## config.mk

```make
export PLATFORM = asap7
export DESIGN_NAME = csr_access_unit
export DESIGN_NICKNAME = d
export VERILOG_FILES = /design/src/rtl/csr_access_unit.sv
export SDC_FILE = /design/constraint.sdc
export NUM_CORES = 1
export LEC_CHECK = 0
export BUFFER_PORTS_ARGS = -buffer_cell BUFx2_ASAP7_75t_R
export CAP_MARGIN = 40
export CELL_PAD_IN_SITES_DETAIL_PLACEMENT = 1
export CELL_PAD_IN_SITES_GLOBAL_PLACEMENT = 1
export CORE_ASPECT_RATIO = 0.5
export CORE_MARGIN = 1
export CORE_UTILIZATION = 43
export CORNER = WC
export CTS_CLUSTER_SIZE = 40
export DETAILED_ROUTE_END_ITERATION = 8
export PLACE_DENSITY = 0.82
export SYNTH_ARGS = -nofsm -noshare
export SYNTH_HDL_FRONTEND = slang
export SYNTH_SLANG_ARGS = --single-unit
```

## constraint.sdc

```tcl
# times in ps, capacitances in fF
create_clock -name clock -period 530 [get_ports clock]
set_input_delay 79.5 -clock clock [delete_from_list [all_inputs] [get_ports clock]]
set_output_delay 79.5 -clock clock [all_outputs]
set_load 10 [all_outputs]
```

## src/rtl/csr_access_unit.sv

```systemverilog
// Zicsr initiator: sequences CSRRW/S/C (+ immediate forms) into read/write cycles toward the CSR file.
// Optional local read-only address check is enabled by defining CSR_ACCESS_RO_CHECK_EN.
module csr_access_unit #(
  parameter int XLEN   = 32,
  parameter int ADDR_W = 12
) (
  input  logic              clock,
  input  logic              reset,
  input  logic              op_valid,
  output logic              op_ready,
  input  logic [2:0]        op_funct3,
  input  logic [ADDR_W-1:0] op_csr_addr,
  input  logic [XLEN-1:0]   op_rs1_value,
  input  logic [4:0]        op_zimm,
  input  logic              op_rs1_is_x0,
  input  logic              op_rd_is_x0,
  output logic [ADDR_W-1:0] csr_num,
  output logic              read_csr,
  input  logic [XLEN-1:0]   read_value,
  output logic              write_csr,
  output logic [2:0]        write_function,
  output logic [XLEN-1:0]   write_value,
  input  logic              illegal_instr_exception,
  output logic              busy,
  output logic              done,
  output logic              rd_write,
  output logic [XLEN-1:0]   rd_value,
  output logic              exception
);

  typedef enum logic [1:0] {
    IDLE  = 2'd0,
    READ  = 2'd1,
    WRITE = 2'd2,
    DONE  = 2'd3
  } state_t;

  state_t             state_r, state_s;
  logic [2:0]         funct3_r, funct3_s;
  logic [ADDR_W-1:0]  addr_r, addr_s;
  logic [XLEN-1:0]    src_r, src_s;
  logic [XLEN-1:0]    old_r, old_s;
  logic               rd_is_x0_r, rd_is_x0_s;
  logic               need_write_r, need_write_s;
  logic               exc_r, exc_s;

  logic               op_illegal_s;
  logic               op_need_read_s;
  logic               op_need_write_s;
  logic               op_ro_s;
  logic [XLEN-1:0]    op_src_s;

  logic               op_ready_s, busy_s, read_csr_s, write_csr_s;
  logic               done_s, rd_write_s, exception_s;
  logic [ADDR_W-1:0]  csr_num_s;
  logic [2:0]         write_function_s;
  logic [XLEN-1:0]    write_value_s, rd_value_s;

  // Read-modify-write: bitwise only, old is zero when no read was performed.
  function automatic logic [XLEN-1:0] rmw(input logic [2:0] f3,
                                          input logic [XLEN-1:0] old_v,
                                          input logic [XLEN-1:0] src_v);
    logic [XLEN-1:0] res;
    case (f3[1:0])
      2'b01:   res = src_v;
      2'b10:   res = old_v | src_v;
      2'b11:   res = old_v & ~src_v;
      default: res = {XLEN{1'b0}};
    endcase
    return res;
  endfunction

  // Decode of the presented op, used only on accept.
  always_comb begin
    op_illegal_s    = (op_funct3[1:0] == 2'b00);
    op_need_read_s  = (op_funct3[1:0] == 2'b10) || (op_funct3[1:0] == 2'b11) || !op_rd_is_x0;
    op_need_write_s = (op_funct3[1:0] == 2'b01) || !op_rs1_is_x0;
    if (op_funct3[2]) begin
      op_src_s = {{(XLEN-5){1'b0}}, op_zimm};
    end else begin
      op_src_s = op_rs1_value;
    end
`ifdef CSR_ACCESS_RO_CHECK_EN
    op_ro_s = op_need_write_s && (op_csr_addr[11:10] == 2'b11);
`else
    op_ro_s = 1'b0;
`endif
  end

  // Next-state and next-latch computation.
  always_comb begin
    state_s      = state_r;
    funct3_s     = funct3_r;
    addr_s       = addr_r;
    src_s        = src_r;
    old_s        = old_r;
    rd_is_x0_s   = rd_is_x0_r;
    need_write_s = need_write_r;
    exc_s        = exc_r;
    case (state_r)
      IDLE: begin
        if (op_valid) begin
          funct3_s     = op_funct3;
          addr_s       = op_csr_addr;
          src_s        = op_src_s;
          old_s        = {XLEN{1'b0}};
          rd_is_x0_s   = op_rd_is_x0;
          need_write_s = op_need_write_s && !op_ro_s;
          exc_s        = op_illegal_s || op_ro_s;
          if (op_illegal_s) begin
            state_s = DONE;
          end else if (op_need_read_s) begin
            state_s = READ;
          end else if (op_ro_s) begin
            state_s = DONE;
          end else begin
            state_s = WRITE;
          end
        end else begin
          state_s = IDLE;
        end
      end
      READ: begin
        old_s = read_value;
        exc_s = exc_r || illegal_instr_exception;
        if (exc_s) begin
          state_s = DONE;
        end else if (need_write_r) begin
          state_s = WRITE;
        end else begin
          state_s = DONE;
        end
      end
      WRITE: begin
        exc_s   = exc_r || illegal_instr_exception;
        state_s = DONE;
      end
      DONE: begin
        state_s = IDLE;
      end
      default: begin
        state_s = IDLE;
      end
    endcase
  end

  // Output values for the next cycle, decoded from next state so outputs come straight from flops.
  always_comb begin
    op_ready_s       = (state_s == IDLE);
    busy_s           = (state_s != IDLE);
    read_csr_s       = (state_s == READ);
    write_csr_s      = (state_s == WRITE);
    done_s           = (state_s == DONE);
    csr_num_s        = {ADDR_W{1'b0}};
    write_function_s = 3'b000;
    write_value_s    = {XLEN{1'b0}};
    rd_write_s       = 1'b0;
    rd_value_s       = {XLEN{1'b0}};
    exception_s      = 1'b0;
    if (read_csr_s || write_csr_s) begin
      csr_num_s = addr_s;
    end else begin
      csr_num_s = {ADDR_W{1'b0}};
    end
    if (write_csr_s) begin
      write_function_s = funct3_s;
      write_value_s    = rmw(funct3_s, old_s, src_s);
    end else begin
      write_function_s = 3'b000;
      write_value_s    = {XLEN{1'b0}};
    end
    if (done_s) begin
      exception_s = exc_s;
      rd_write_s  = !exc_s && !rd_is_x0_s;
      rd_value_s  = old_s;
    end else begin
      exception_s = 1'b0;
      rd_write_s  = 1'b0;
      rd_value_s  = {XLEN{1'b0}};
    end
  end

  // State, op latches and registered outputs; reset abandons any op in flight.
  always_ff @(posedge clock) begin
    if (reset) begin
      state_r        <= IDLE;
      funct3_r       <= 3'b000;
      addr_r         <= {ADDR_W{1'b0}};
      src_r          <= {XLEN{1'b0}};
      old_r          <= {XLEN{1'b0}};
      rd_is_x0_r     <= 1'b0;
      need_write_r   <= 1'b0;
      exc_r          <= 1'b0;
      op_ready       <= 1'b1;
      busy           <= 1'b0;
      read_csr       <= 1'b0;
      write_csr      <= 1'b0;
      done           <= 1'b0;
      csr_num        <= {ADDR_W{1'b0}};
      write_function <= 3'b000;
      write_value    <= {XLEN{1'b0}};
      rd_write       <= 1'b0;
      rd_value       <= {XLEN{1'b0}};
      exception      <= 1'b0;
    end else begin
      state_r        <= state_s;
      funct3_r       <= funct3_s;
      addr_r         <= addr_s;
      src_r          <= src_s;
      old_r          <= old_s;
      rd_is_x0_r     <= rd_is_x0_s;
      need_write_r   <= need_write_s;
      exc_r          <= exc_s;
      op_ready       <= op_ready_s;
      busy           <= busy_s;
      read_csr       <= read_csr_s;
      write_csr      <= write_csr_s;
      done           <= done_s;
      csr_num        <= csr_num_s;
      write_function <= write_function_s;
      write_value    <= write_value_s;
      rd_write       <= rd_write_s;
      rd_value       <= rd_value_s;
      exception      <= exception_s;
    end
  end

endmodule

```

## asap7_excerpts/config.mk

```make
# Excerpt of asap7/config.mk
# The design's config.mk overrides what is set with ?=.
export DONT_USE_CELLS          = *x1p*_ASAP7* *xp*_ASAP7*
export DONT_USE_CELLS          += SDF* ICG*
export MIN_ROUTING_LAYER       ?= M2
export MIN_CLK_ROUTING_LAYER   ?= M4
export MAX_ROUTING_LAYER       ?= M7
```

## asap7_excerpts/tech.lef

```lef
# Excerpt of asap7/lef/asap7_tech_1x_201209.lef
LAYER M1
  TYPE ROUTING ;
  DIRECTION VERTICAL ;
  PITCH 0.036 ;
  WIDTH 0.018 ;
END M1
LAYER M2
  TYPE ROUTING ;
  DIRECTION HORIZONTAL ;
  WIDTH 0.018 ;
  PITCH 0.045 0.036 ;
END M2
LAYER M3
  TYPE ROUTING ;
  DIRECTION VERTICAL ;
  PITCH 0.036 ;
  WIDTH 0.018 ;
END M3
LAYER M4
  TYPE ROUTING ;
  DIRECTION HORIZONTAL ;
  PITCH 0.048 ;
  WIDTH 0.024 ;
END M4
LAYER M5
  TYPE ROUTING ;
  DIRECTION VERTICAL ;
  PITCH 0.048 ;
  WIDTH 0.024 ;
END M5
LAYER M6
  TYPE ROUTING ;
  DIRECTION HORIZONTAL ;
  PITCH 0.064 ;
  WIDTH 0.032 ;
END M6
LAYER M7
  TYPE ROUTING ;
  DIRECTION VERTICAL ;
  PITCH 0.064 ;
  WIDTH 0.032 ;
  TYPE ROUTING ;
  DIRECTION VERTICAL ;
END M7
# Excerpt of asap7/lef/asap7sc7p5t_28_R_1x_220121a.lef
SITE asap7sc7p5t
  CLASS CORE ;
  SIZE 0.054 BY 0.270 ;
END asap7sc7p5t
```

## asap7_excerpts/setRC.tcl

```tcl
# Excerpt of asap7/setRC.tcl
# Resistance in kohm and capacitance in fF, per um of wire. Final timing uses extracted values instead.
set_layer_rc -layer M2 -resistance 4.62311E-02 -capacitance 1.84542E-01
set_layer_rc -layer M3 -resistance 3.63251E-02 -capacitance 1.53955E-01
set_layer_rc -layer M4 -resistance 2.03083E-02 -capacitance 1.89434E-01
set_layer_rc -layer M5 -resistance 1.93005E-02 -capacitance 1.71593E-01
set_layer_rc -layer M6 -resistance 1.18619E-02 -capacitance 1.76146E-01
set_layer_rc -layer M7 -resistance 1.25311E-02 -capacitance 1.47030E-01
set_wire_rc -signal -resistance 3.23151E-02 -capacitance 1.73323E-01
set_wire_rc -clock -resistance 5.13971E-02 -capacitance 1.44549E-01
```

## asap7_excerpts/cells.lib

```liberty
/* Parts of the Liberty data used for synthesis and timing (excerpt, values as in the source). It
   holds, for a selection of cell families, the type with the most instances after synthesis. It
   also covers part of the worst setup path after synthesis. Delay tables are given for some arcs of
   that path. Of an arc's conditions, only those that set its delay on the path are kept. Further
   tables are examples, with their first few index points only. All files have the units and
   conditions of the first. Everything else is left out. */
/* asap7/lib/NLDM/asap7sc7p5t_AO_RVT_SS_nldm_211120.lib.gz */
library (asap7sc7p5t_AO_RVT_SS_nldm_211120) {
  delay_model : table_lookup;
  capacitive_load_unit (1,ff);
  leakage_power_unit : "1pW";
  time_unit : "1ps";
  voltage_unit : "1V";
  nom_temperature : 100;
  nom_voltage : 0.63;
  operating_conditions (PVT_0P63V_100C) {
    process : 1;
    temperature : 100;
    voltage : 0.63;
  }
  lu_table_template (delay_template_7x7_x1) {
    variable_1 : input_net_transition;
    variable_2 : total_output_net_capacitance;
  }
  cell (AOI21x1_ASAP7_75t_R) {
    area : 0.11664;
    pin (Y) {
      direction : output;
      function : "(!A1 * !B) + (!A2 * !B)";
      timing () {
        related_pin : "B";
        timing_sense : negative_unate;
        timing_type : combinational;
        when : "(A1 * !A2)";
        cell_rise (delay_template_7x7_x1) {
          index_1 ("5, 10, 20, 40, 80, 160, 320");
          index_2 ("0.36, 0.72, 1.44, 2.88, 5.76, 11.52, 23.04");
          values ( \
            "12.7283, 15.146, 19.8562, 29.1023, 47.4111, 83.8864, 156.739", \
            "14.0341, 16.4854, 21.2389, 30.6509, 48.9096, 85.3163, 158.189", \
            "17.0664, 19.4792, 24.1901, 33.5064, 51.896, 88.2735, 161.183", \
            "21.4104, 24.5949, 30.3571, 39.7861, 58.305, 94.8436, 167.674", \
            "26.7855, 31.1011, 38.696, 51.1951, 71.2068, 107.711, 180.429", \
            "33.5176, 39.1619, 48.9716, 65.8487, 92.5095, 132.828, 206.324", \
            "41.4762, 48.7961, 61.6573, 83.9761, 119.51, 174.22, 258.916" \
          );
        }
      }
    }
    pin (A1) {
      direction : input;
      capacitance : 1.02945;
    }
    pin (A2) {
      direction : input;
      capacitance : 0.885352;
    }
    pin (B) {
      direction : input;
      capacitance : 1.06635;
    }
  }
}
/* asap7/lib/NLDM/asap7sc7p5t_INVBUF_RVT_SS_nldm_220122.lib.gz */
library (asap7sc7p5t_INVBUF_RVT_SS_nldm_211120) {
  lu_table_template (delay_template_7x7_x1) {
    variable_1 : input_net_transition;
    variable_2 : total_output_net_capacitance;
  }
  power_lut_template (power_template_7x7_x1) {
    variable_1 : input_transition_time;
    variable_2 : total_output_net_capacitance;
  }
  cell (BUFx2_ASAP7_75t_R) {
    area : 0.0729;
    pin (Y) {
      direction : output;
      function : "A";
      timing () {
        related_pin : "A";
        timing_sense : positive_unate;
        timing_type : combinational;
        cell_fall (delay_template_7x7_x1) {
          index_1 ("5, 10, 20, 40, 80, 160, 320");
          index_2 ("1.44, 2.88, 5.76, 11.52, 23.04, 46.08, 92.16");
          values ( \
            "27.6902, 32.3373, 40.2369, 54.6986, 82.7959, 138.678, 250.223", \
            "29.3422, 33.9744, 41.8852, 56.3616, 84.4575, 140.361, 251.908", \
            "32.9584, 37.607, 45.5072, 60.0092, 88.1342, 144.035, 255.588", \
            "39.9892, 44.6455, 52.5143, 66.8659, 94.9252, 150.788, 262.339", \
            "51.0861, 56.051, 64.2226, 78.8034, 106.827, 162.144, 273.686", \
            "65.5947, 71.0918, 79.6918, 94.6481, 122.853, 178.479, 288.892", \
            "84.2326, 90.3932, 99.7744, 115.247, 143.56, 199.475, 310.949" \
          );
        }
      }
    }
    pin (A) {
      direction : input;
      capacitance : 0.5065;
    }
  }
  cell (INVx1_ASAP7_75t_R) {
    area : 0.04374;
    leakage_power () {
      value : 707.158;
    }
    pin (Y) {
      direction : output;
      function : "!A";
      internal_power () {
        related_pin : "A";
        rise_power (power_template_7x7_x1) {
          index_1 ("5, 10, 20");
          index_2 ("0.72, 1.44, 2.88");
          values ( \
            "0.0958784, 0.0973585, 0.0984107", \
            "0.0931376, 0.0952473, 0.0964876", \
            "0.0899971, 0.0914557, 0.09301" \
          );
        }
      }
    }
    pin (A) {
      direction : input;
      capacitance : 0.578766;
    }
  }
}
/* asap7/lib/NLDM/asap7sc7p5t_SEQ_RVT_SS_nldm_220123.lib */
library (asap7sc7p5t_SEQ_RVT_SS_nldm_220123) {
  power_lut_template (passive_power_template_7x1) {
    variable_1 : input_transition_time;
  }
  cell (DFFHQNx1_ASAP7_75t_R) {
    area : 0.2916;
    leakage_power () {
      value : 3148.24;
    }
    pin (QN) {
      direction : output;
      function : "IQN";
    }
    pin (CLK) {
      direction : input;
      capacitance : 0.446638;
      internal_power () {
        when : "(!D * !QN)";
        fall_power (passive_power_template_7x1) {
          index_1 ("5, 10, 20");
          values ( \
            "0.451302, 0.449199, 0.445102" \
          );
        }
      }
    }
    pin (D) {
      direction : input;
      capacitance : 0.524726;
    }
    ff (IQN,IQNN) {
      clocked_on : "CLK";
      next_state : "!D";
    }
  }
}
/* asap7/lib/NLDM/asap7sc7p5t_SIMPLE_RVT_SS_nldm_211120.lib.gz */
library (asap7sc7p5t_SIMPLE_RVT_SS_nldm_211120) {
  cell (NOR2x1_ASAP7_75t_R) {
    area : 0.08748;
    leakage_power () {
      value : 1352.53;
    }
    pin (Y) {
      direction : output;
      function : "(!A * !B)";
    }
    pin (A) {
      direction : input;
      capacitance : 0.940205;
    }
    pin (B) {
      direction : input;
      capacitance : 0.955654;
    }
  }
}
```

**Yosys cells after proc, flatten, opt, wreduce, memory -nomap -nowiden**

Cells that the tools add are included.

- Word-level logic and storage cells: 76
- Memory bits (writable): 0
- Input port bits: 90
- Register bits: 170
- Output and inout bits: 86
- Memories: 0
- Memory bits (read-only): 0
- Bits in latches: 0

- Div/mod/pow operators: 0
- Reduce and logical (&&, ||, !) cells: 19
- Shifts and indexed selects: 0
- Multiplexer cells: 20
- Magnitude comparators: 0
- $mul: 0
- Bitwise logic cells: 6
- Equal/unequal tests: 12
- Add/sub/neg operators: 0

Operator list:

| kind | number |
|---|---|
| 32-bit 2-to-1 mux | 4 |
| 32-bit case mux with 3 select lines | 1 |
| 32-bit case mux with 2 select lines | 1 |
| 32-bit bitwise AND | 1 |
| 32-bit NOT | 1 |
| 32-bit bitwise OR | 1 |
| 12-bit 2-to-1 mux | 2 |
| 2-bit == test, second input constant | 8 |
| 2-bit by 1-bit == test with 1-bit output, second input constant | 4 |
| 2-bit case mux with 4 select lines | 1 |
| 2-bit OR reduction | 4 |
| 2-bit logical NOT | 3 |
| 2-bit 2-to-1 mux | 3 |
| 3-bit 2-to-1 mux | 2 |
| 1-bit logical OR | 5 |
| 1-bit 2-to-1 mux | 5 |
| 1-bit logical NOT | 4 |
| 1-bit NOT | 3 |
| 1-bit case mux with 2 select lines | 1 |
| 2-bit AND reduction | 1 |
| 2-bit nonzero test | 1 |
| 1-bit logical AND | 1 |

**Longest topological paths before layout**

- Depth after elaboration: 11
- Depth in mapped cells: 9
- Depth with buffers taken out: 6

**Least setup slack after synthesis**

Ideal clock, no wire load.

- Path kind: register -> register
- Start: register state_r[0]
- End: register write_value[18]
- Arrival: 400.2 ps
- Data required time: 500.0 ps
- Cell stages (with the launch flop): 9
- Setup slack: 99.8 ps
- Buffers on the path: 4
- Library setup time: 30.0 ps
- Period minus slack after synthesis: 430.2 ps
- Path through: DFFHQNx1 BUFx12f AND3x1 BUFx2 AO221x2 OR4x1 BUFx6f BUFx12f AOI21x1

- Cells in the longest elaborated chain, start to end: 5
- Elaborated cells between the ends (all ways): 18
- Those cells by class: eq/ne: 7; mux: 5; bitwise: 4; reduce/logical: 2

Ends and longest elaborated chain:

| element | line | text |
|---|---|---|
| start: declaration | 38 | `state_t state_r, state_s;` |
| start signal: assignment | 206 | `state_r <= state_s;` |
| 2-bit == test (tied with other cells) | 100 | `case (state_r)` |
| 2-bit case mux with 4 select lines / 32-bit 2-to-1 mux (equally long branches) | 100 |  |
| 2-bit == test / 32-bit NOT (equally long branches) | 152, 67 |  |
| 1-bit NOT (no line) / 32-bit bitwise AND (equally long branches) | -- |  |
| 2-bit OR reduction (no line) / 32-bit case mux with 3 select lines (equally long branches) | -- |  |
| end signal: assignment | 201 | `write_value <= {XLEN{1'b0}};` |
| end signal: assignment | 221 | `write_value <= write_value_s;` |
| end: declaration | 22 | `output logic [XLEN-1:0] write_value,` |

Several ways; a longest one is shown, not always the timed one.
A chain may end at the register's enable or synchronous reset.

**Worst setup path after layout**

- Start: register state_r[1]
- End: register write_value[21]

Same word-level chain as after synthesis.

**The excerpt's cells in the synthesized netlist**

Instances and area:

| cell type | number | total area (um^2) |
|---|---|---|
| DFFHQNx1 | 170 | 49.572 |
| INVx1 | 160 | 6.998 |
| NOR2x1 | 68 | 5.949 |
| BUFx2 | 53 | 3.864 |
| AOI21x1 | 39 | 4.549 |
| types not in the excerpt (24) | 298 | 31.362 |
| all cells | 788 | 102.293 |

**Cell delays on the worst setup path before layout**

Ideal clock, no wire load.

- Path kind: register -> register
- Launch clock arrival: 0.0 ps

Arc by arc:

| cell type | pins | edge in and out | slew at the input (ps) | load (fF) | arc delay (ps) | arrival at the output (ps) |
|---|---|---|---|---|---|---|
| DFFHQNx1 | CLK to QN | rise to fall | 0.0 | 2.17 | 82.1 | 82.1 |
| BUFx12f | A to Y | fall to fall | 47.7 | 8.28 | 39.4 | 121.5 |
| AND3x1 | B to Y | fall to fall | 16.2 | 0.51 | 24.1 | 145.6 |
| BUFx2 | A to Y | fall to fall | 10.6 | 4.56 | 38.8 | 184.4 |
| AO221x2 | B2 to Y | fall to fall | 29.8 | 3.23 | 66.2 | 250.6 |
| OR4x1 | B to Y | fall to fall | 32.7 | 1.12 | 62.3 | 312.9 |
| BUFx6f | A to Y | fall to fall | 26.6 | 8.65 | 37.3 | 350.2 |
| BUFx12f | A to Y | fall to fall | 21.9 | 10.64 | 32.7 | 382.9 |
| AOI21x1 | B to Y | fall to rise | 17.2 | 0.52 | 17.3 | 400.2 |

- Arrival: 400.2 ps
- Data required time: 500.0 ps
- Setup slack: 99.8 ps

==> summary.md <==
| Metric | Value |
|---|---|
| GRT Total Usage | `0.0880` |
| Register area | `49.6 um2` |
| CTS tree | `built` |
| CTS H-tree lvls | `4` |
| CTS buffer count | `17` |
| Post-synthesis cell area | `102 um2` |
| Post-synthesis sequential area ratio | `0.485` |
| Placed cell count | `981` |
| Antenna Cells | `0` |
| Gate Count Post-Synth | `788` |
| Post-synthesis adder-cell area fraction | `0` |
| Port bufs | `175` |
| Peak supply drop | `0.00422 V` |
| Post-synthesis cell type count | `29` |
| Commonest non-fill, non-tap cell in the layout | `BUFx2` |
| Syn Nets | `878` |
| Crit path arrival time | `582 ps` |
| Crit end category | `flop` |
| Die Y | `12.9 um` |
| Psw | `0.239 mW` |
| Clock sinks | `170` |
| Simple-Gate Fraction of Synth Area | `0.199` |
| Count of max-cap constraint violations | `0` |
| DIE AREA | `307 um2` |
| Clk Latency, worst-skew pair | `115 ps` |
| P&R area growth vs syn | `15.8%` |
| Hpwl dp | `1580 um` |
| Share of the synthesized area in the top cell type | `0.485` |
| Crit path kind | `reg -> reg` |
| First-pass GRT wire length | `3390 um` |
| Post-synthesis compound-gate area fraction | `0.176` |
| Longest Clk Path Bufs | `2` |
| Buffers & Inverters on Critical Path | `1` |
| CP Launch Point | `state_r[1]` |
| Yosys Warn Count | `1` |
| CP cell instances | `OA211x2 > AO221x2 > OR4x1 > BUFx2 > AOI21x1` |
| # fillers | `1535` |
| Status | `complete, no violations` |
| Seq pwr share | `0.419` |
| GRT busiest layer | `M2` |
| Multi-input gate area | `38.7 um2` |
| Crit Path Max Fanout | `13` |
| CP required | `612 ps` |
| CTS root buf | `BUFx8` |
| I/O Pins | `176` |
| Clk_skew | `11.2 ps` |
| Setup-failing EPs final | `0` |
| Die Width | `23.8 um` |
| Non-Filler Instances | `1008` |
| Final Hold Fails | `0` |
| R2r startpoint | `state_r[1]` |
| Routing usage on M2 | `0.183` |
| F_max | `2000 MHz` |
| Crit share post-route | `0.943` |
| GPL Wtd Cong | `0.530` |
| Slew @ Worst Pin | `228 ps` |
| Yosys reg bits | `170` |
| Via count | `6816` |
| Synth area leader | `DFFHQNx1` |
| Remaining global-route overflow | `0` |
| Int Pwr | `0.581 mW` |
| Slew headroom | `0.288` |
| Post-DR wirelength/cell | `2.14 um` |
| Sum Neg Setup Slack | `0 ps` |
| Final wirelength | `2160 um` |
| 1st-iter DRT viols | `121` |
| Power per Cell Area | `6930 nW/um2` |
| Combinational family with the most area after synthesis | `simple AND/OR/NAND/NOR gates` |
| Delay of the slowest cell on the worst path | `126 ps` |
| Most frequent cells in the layout | `BUFx2 (185), DFFHQNx1 (169), INVx1 (159), NOR2x1 (68), OR3x1 (61)` |
| Slew Viols, Final | `0` |
| Antenna-violating nets left | `0` |
| Post-route DRC | `0` |
| Vias in the first global route | `6901` |
| Area share of xor/xnor cells in the synthesized design | `0.00314` |
| Core Footprint | `235 um2` |
| Pleak | `1480 nW` |
| Worst Hold Class | `in -> reg` |
| Slowest cell on crit path | `DFFHQNx1` |
| Combinational share of power | `0.208` |
| Hold-fix buffers at CTS | `0` |
| Layout cell share with drive strength beyond 1 | `0.331` |
| Post-CTS setup buffers | `0` |
| M4 GRT Util | `0.0394` |
| Nets | `1010` |
| Largest cells by area after synthesis | `DFFHQNx1 (48%), INVx1 (6.8%), NOR2x1 (5.8%)` |
| Clock transition at path regs | `19 ps` |
| RSZ-0062 raised after global routing | `no` |
| Row count | `40` |
| Clk pwr share | `0.373` |
| Mean Syn Cell Area | `0.130 um2` |
| Top cell family by delay on the critical path | `compound AO/OA/AOI/OAI gates` |
| Vias per inst | `6.76` |
| M3 usage | `0.178` |
| Min Tclk post-route | `500 ps` |
| Min-delay src | `read_value[10]` |
| TritonRoute pass-1 iters | `3` |
| Post_cts resized | `0` |
| Largest net degree at the start of global routing | `40` |
| Sw frac | `0.291` |
| Starting Density | `0.435` |
| Startpoint Class | `flop` |
[sequential cells by signal, summed over array words and instances, names as in the netlist]
| name | cells |
|---|---|
| old_r | 32 |
| rd_value | 32 |
| src_r | 32 |
| write_value | 32 |
| addr_r | 12 |
| csr_num | 12 |
| funct3_r | 3 |
| write_function | 3 |
| state_r | 2 |
| busy | 1 |
| done | 1 |
| exc_r | 1 |
| exception | 1 |
| need_write_r | 1 |
| op_ready | 1 |
| rd_is_x0_r | 1 |
| rd_write | 1 |
| read_csr | 1 |
| write_csr | 1 |
[path summary, 6_finish.rpt]
kind	cells after the start	endpoint	slack, ps
max	5	write_value[21]	30
min	3	rd_value[10]	5
max reg2reg	5	write_value[21]	30
min reg2reg	1	need_write_r	85
[final cells by class]
| cell class | instances | share of cell area |
|---|---|---|
| Tap cell | 80 | 0.0197 |
| Inverter | 161 | 0.0601 |
| Clock inverter | 2 | 0.00123 |
| Multi-Input combinational cell | 379 | 0.327 |
| Clock buffer | 25 | 0.0523 |
| Sequential cell | 170 | 0.419 |
| Timing Repair Buffer | 191 | 0.121 |
[metrics by stage]
| stage | hold WS [ps] | setup slack [ps] | power (mW) | utilization | area [um2] |
|---|---|---|---|---|---|
| final | 4.80 | 30.1 | 0.821 | 0.504 | 118 |
| after global routing | 0.887 | 13.5 | 0.844 | 0.504 | 118 |
| after CTS | 4.28 | 22.2 | 0.825 | 0.504 | 118 |
| after detailed placement | 86.7 | 28.0 | 0.525 | 0.477 | 112 |
| after global placement | 85.4 | 44.9 | 0.523 | 0.477 | 112 |
| after floorplan | 81.4 | 99.8 | 0.504 | - | 102 |
[worst min-delay path: stages]
cell	delay, ps
BUFx2	24
AOI22x1	19
NOR2x1	16
[cell families after synthesis]
kind of cell,count (synthesis)
AOI/OAI and AO/OA,146
xor gates and xnor gates,2
buffers and inverters,239
DFF,170
and+or+nand+nor,231
[synth_stat cells]
cell type	n
AO221x2	1
OA21x2	2
BUFx2	53
BUFx12f	4
NAND2x1	51
BUFx6f	2
AO21x1	4
NAND2x2	1
NOR2x1	68
XOR2x2	2
AND2x2	39
AND3x1	5
AOI21x1	39
BUFx3	18
AOI211x1	1
NAND3x1	1
AOI22x1	32
AOI221x1	1
OR2x2	2
INVx1	160
OAI21x1	29
OR3x1	61
AND4x1	1
BUFx4f	1
AND4x2	1
OA211x2	37
INVx5	1
OR4x1	1
DFFHQNx1	170
[power by group through the flow]
| stage | registers (mW) | logic [mW] | clock network (mW) |
|---|---|---|---|
| floorplan | 0.351 | 0.153 | 0 |
| global placement | 0.353 | 0.170 | 0 |
| detailed placement | 0.353 | 0.172 | 0 |
| CTS | 0.345 | 0.172 | 0.308 |
| global route | 0.345 | 0.180 | 0.319 |
| finish | 0.344 | 0.171 | 0.306 |
[layer usage]
layer | vias to the layer above | part of all wire | routed length, um
M7 | - | 0 | 0
M6 | 0 | 0 | 0
M5 | 0 | 0.055 | 118
M4 | 150 | 0.073 | 157
M3 | 320 | 0.48 | 1040
M2 | 3658 | 0.39 | 845
M1 | 2688 | - | -
(Power assumes the default switching activity.)
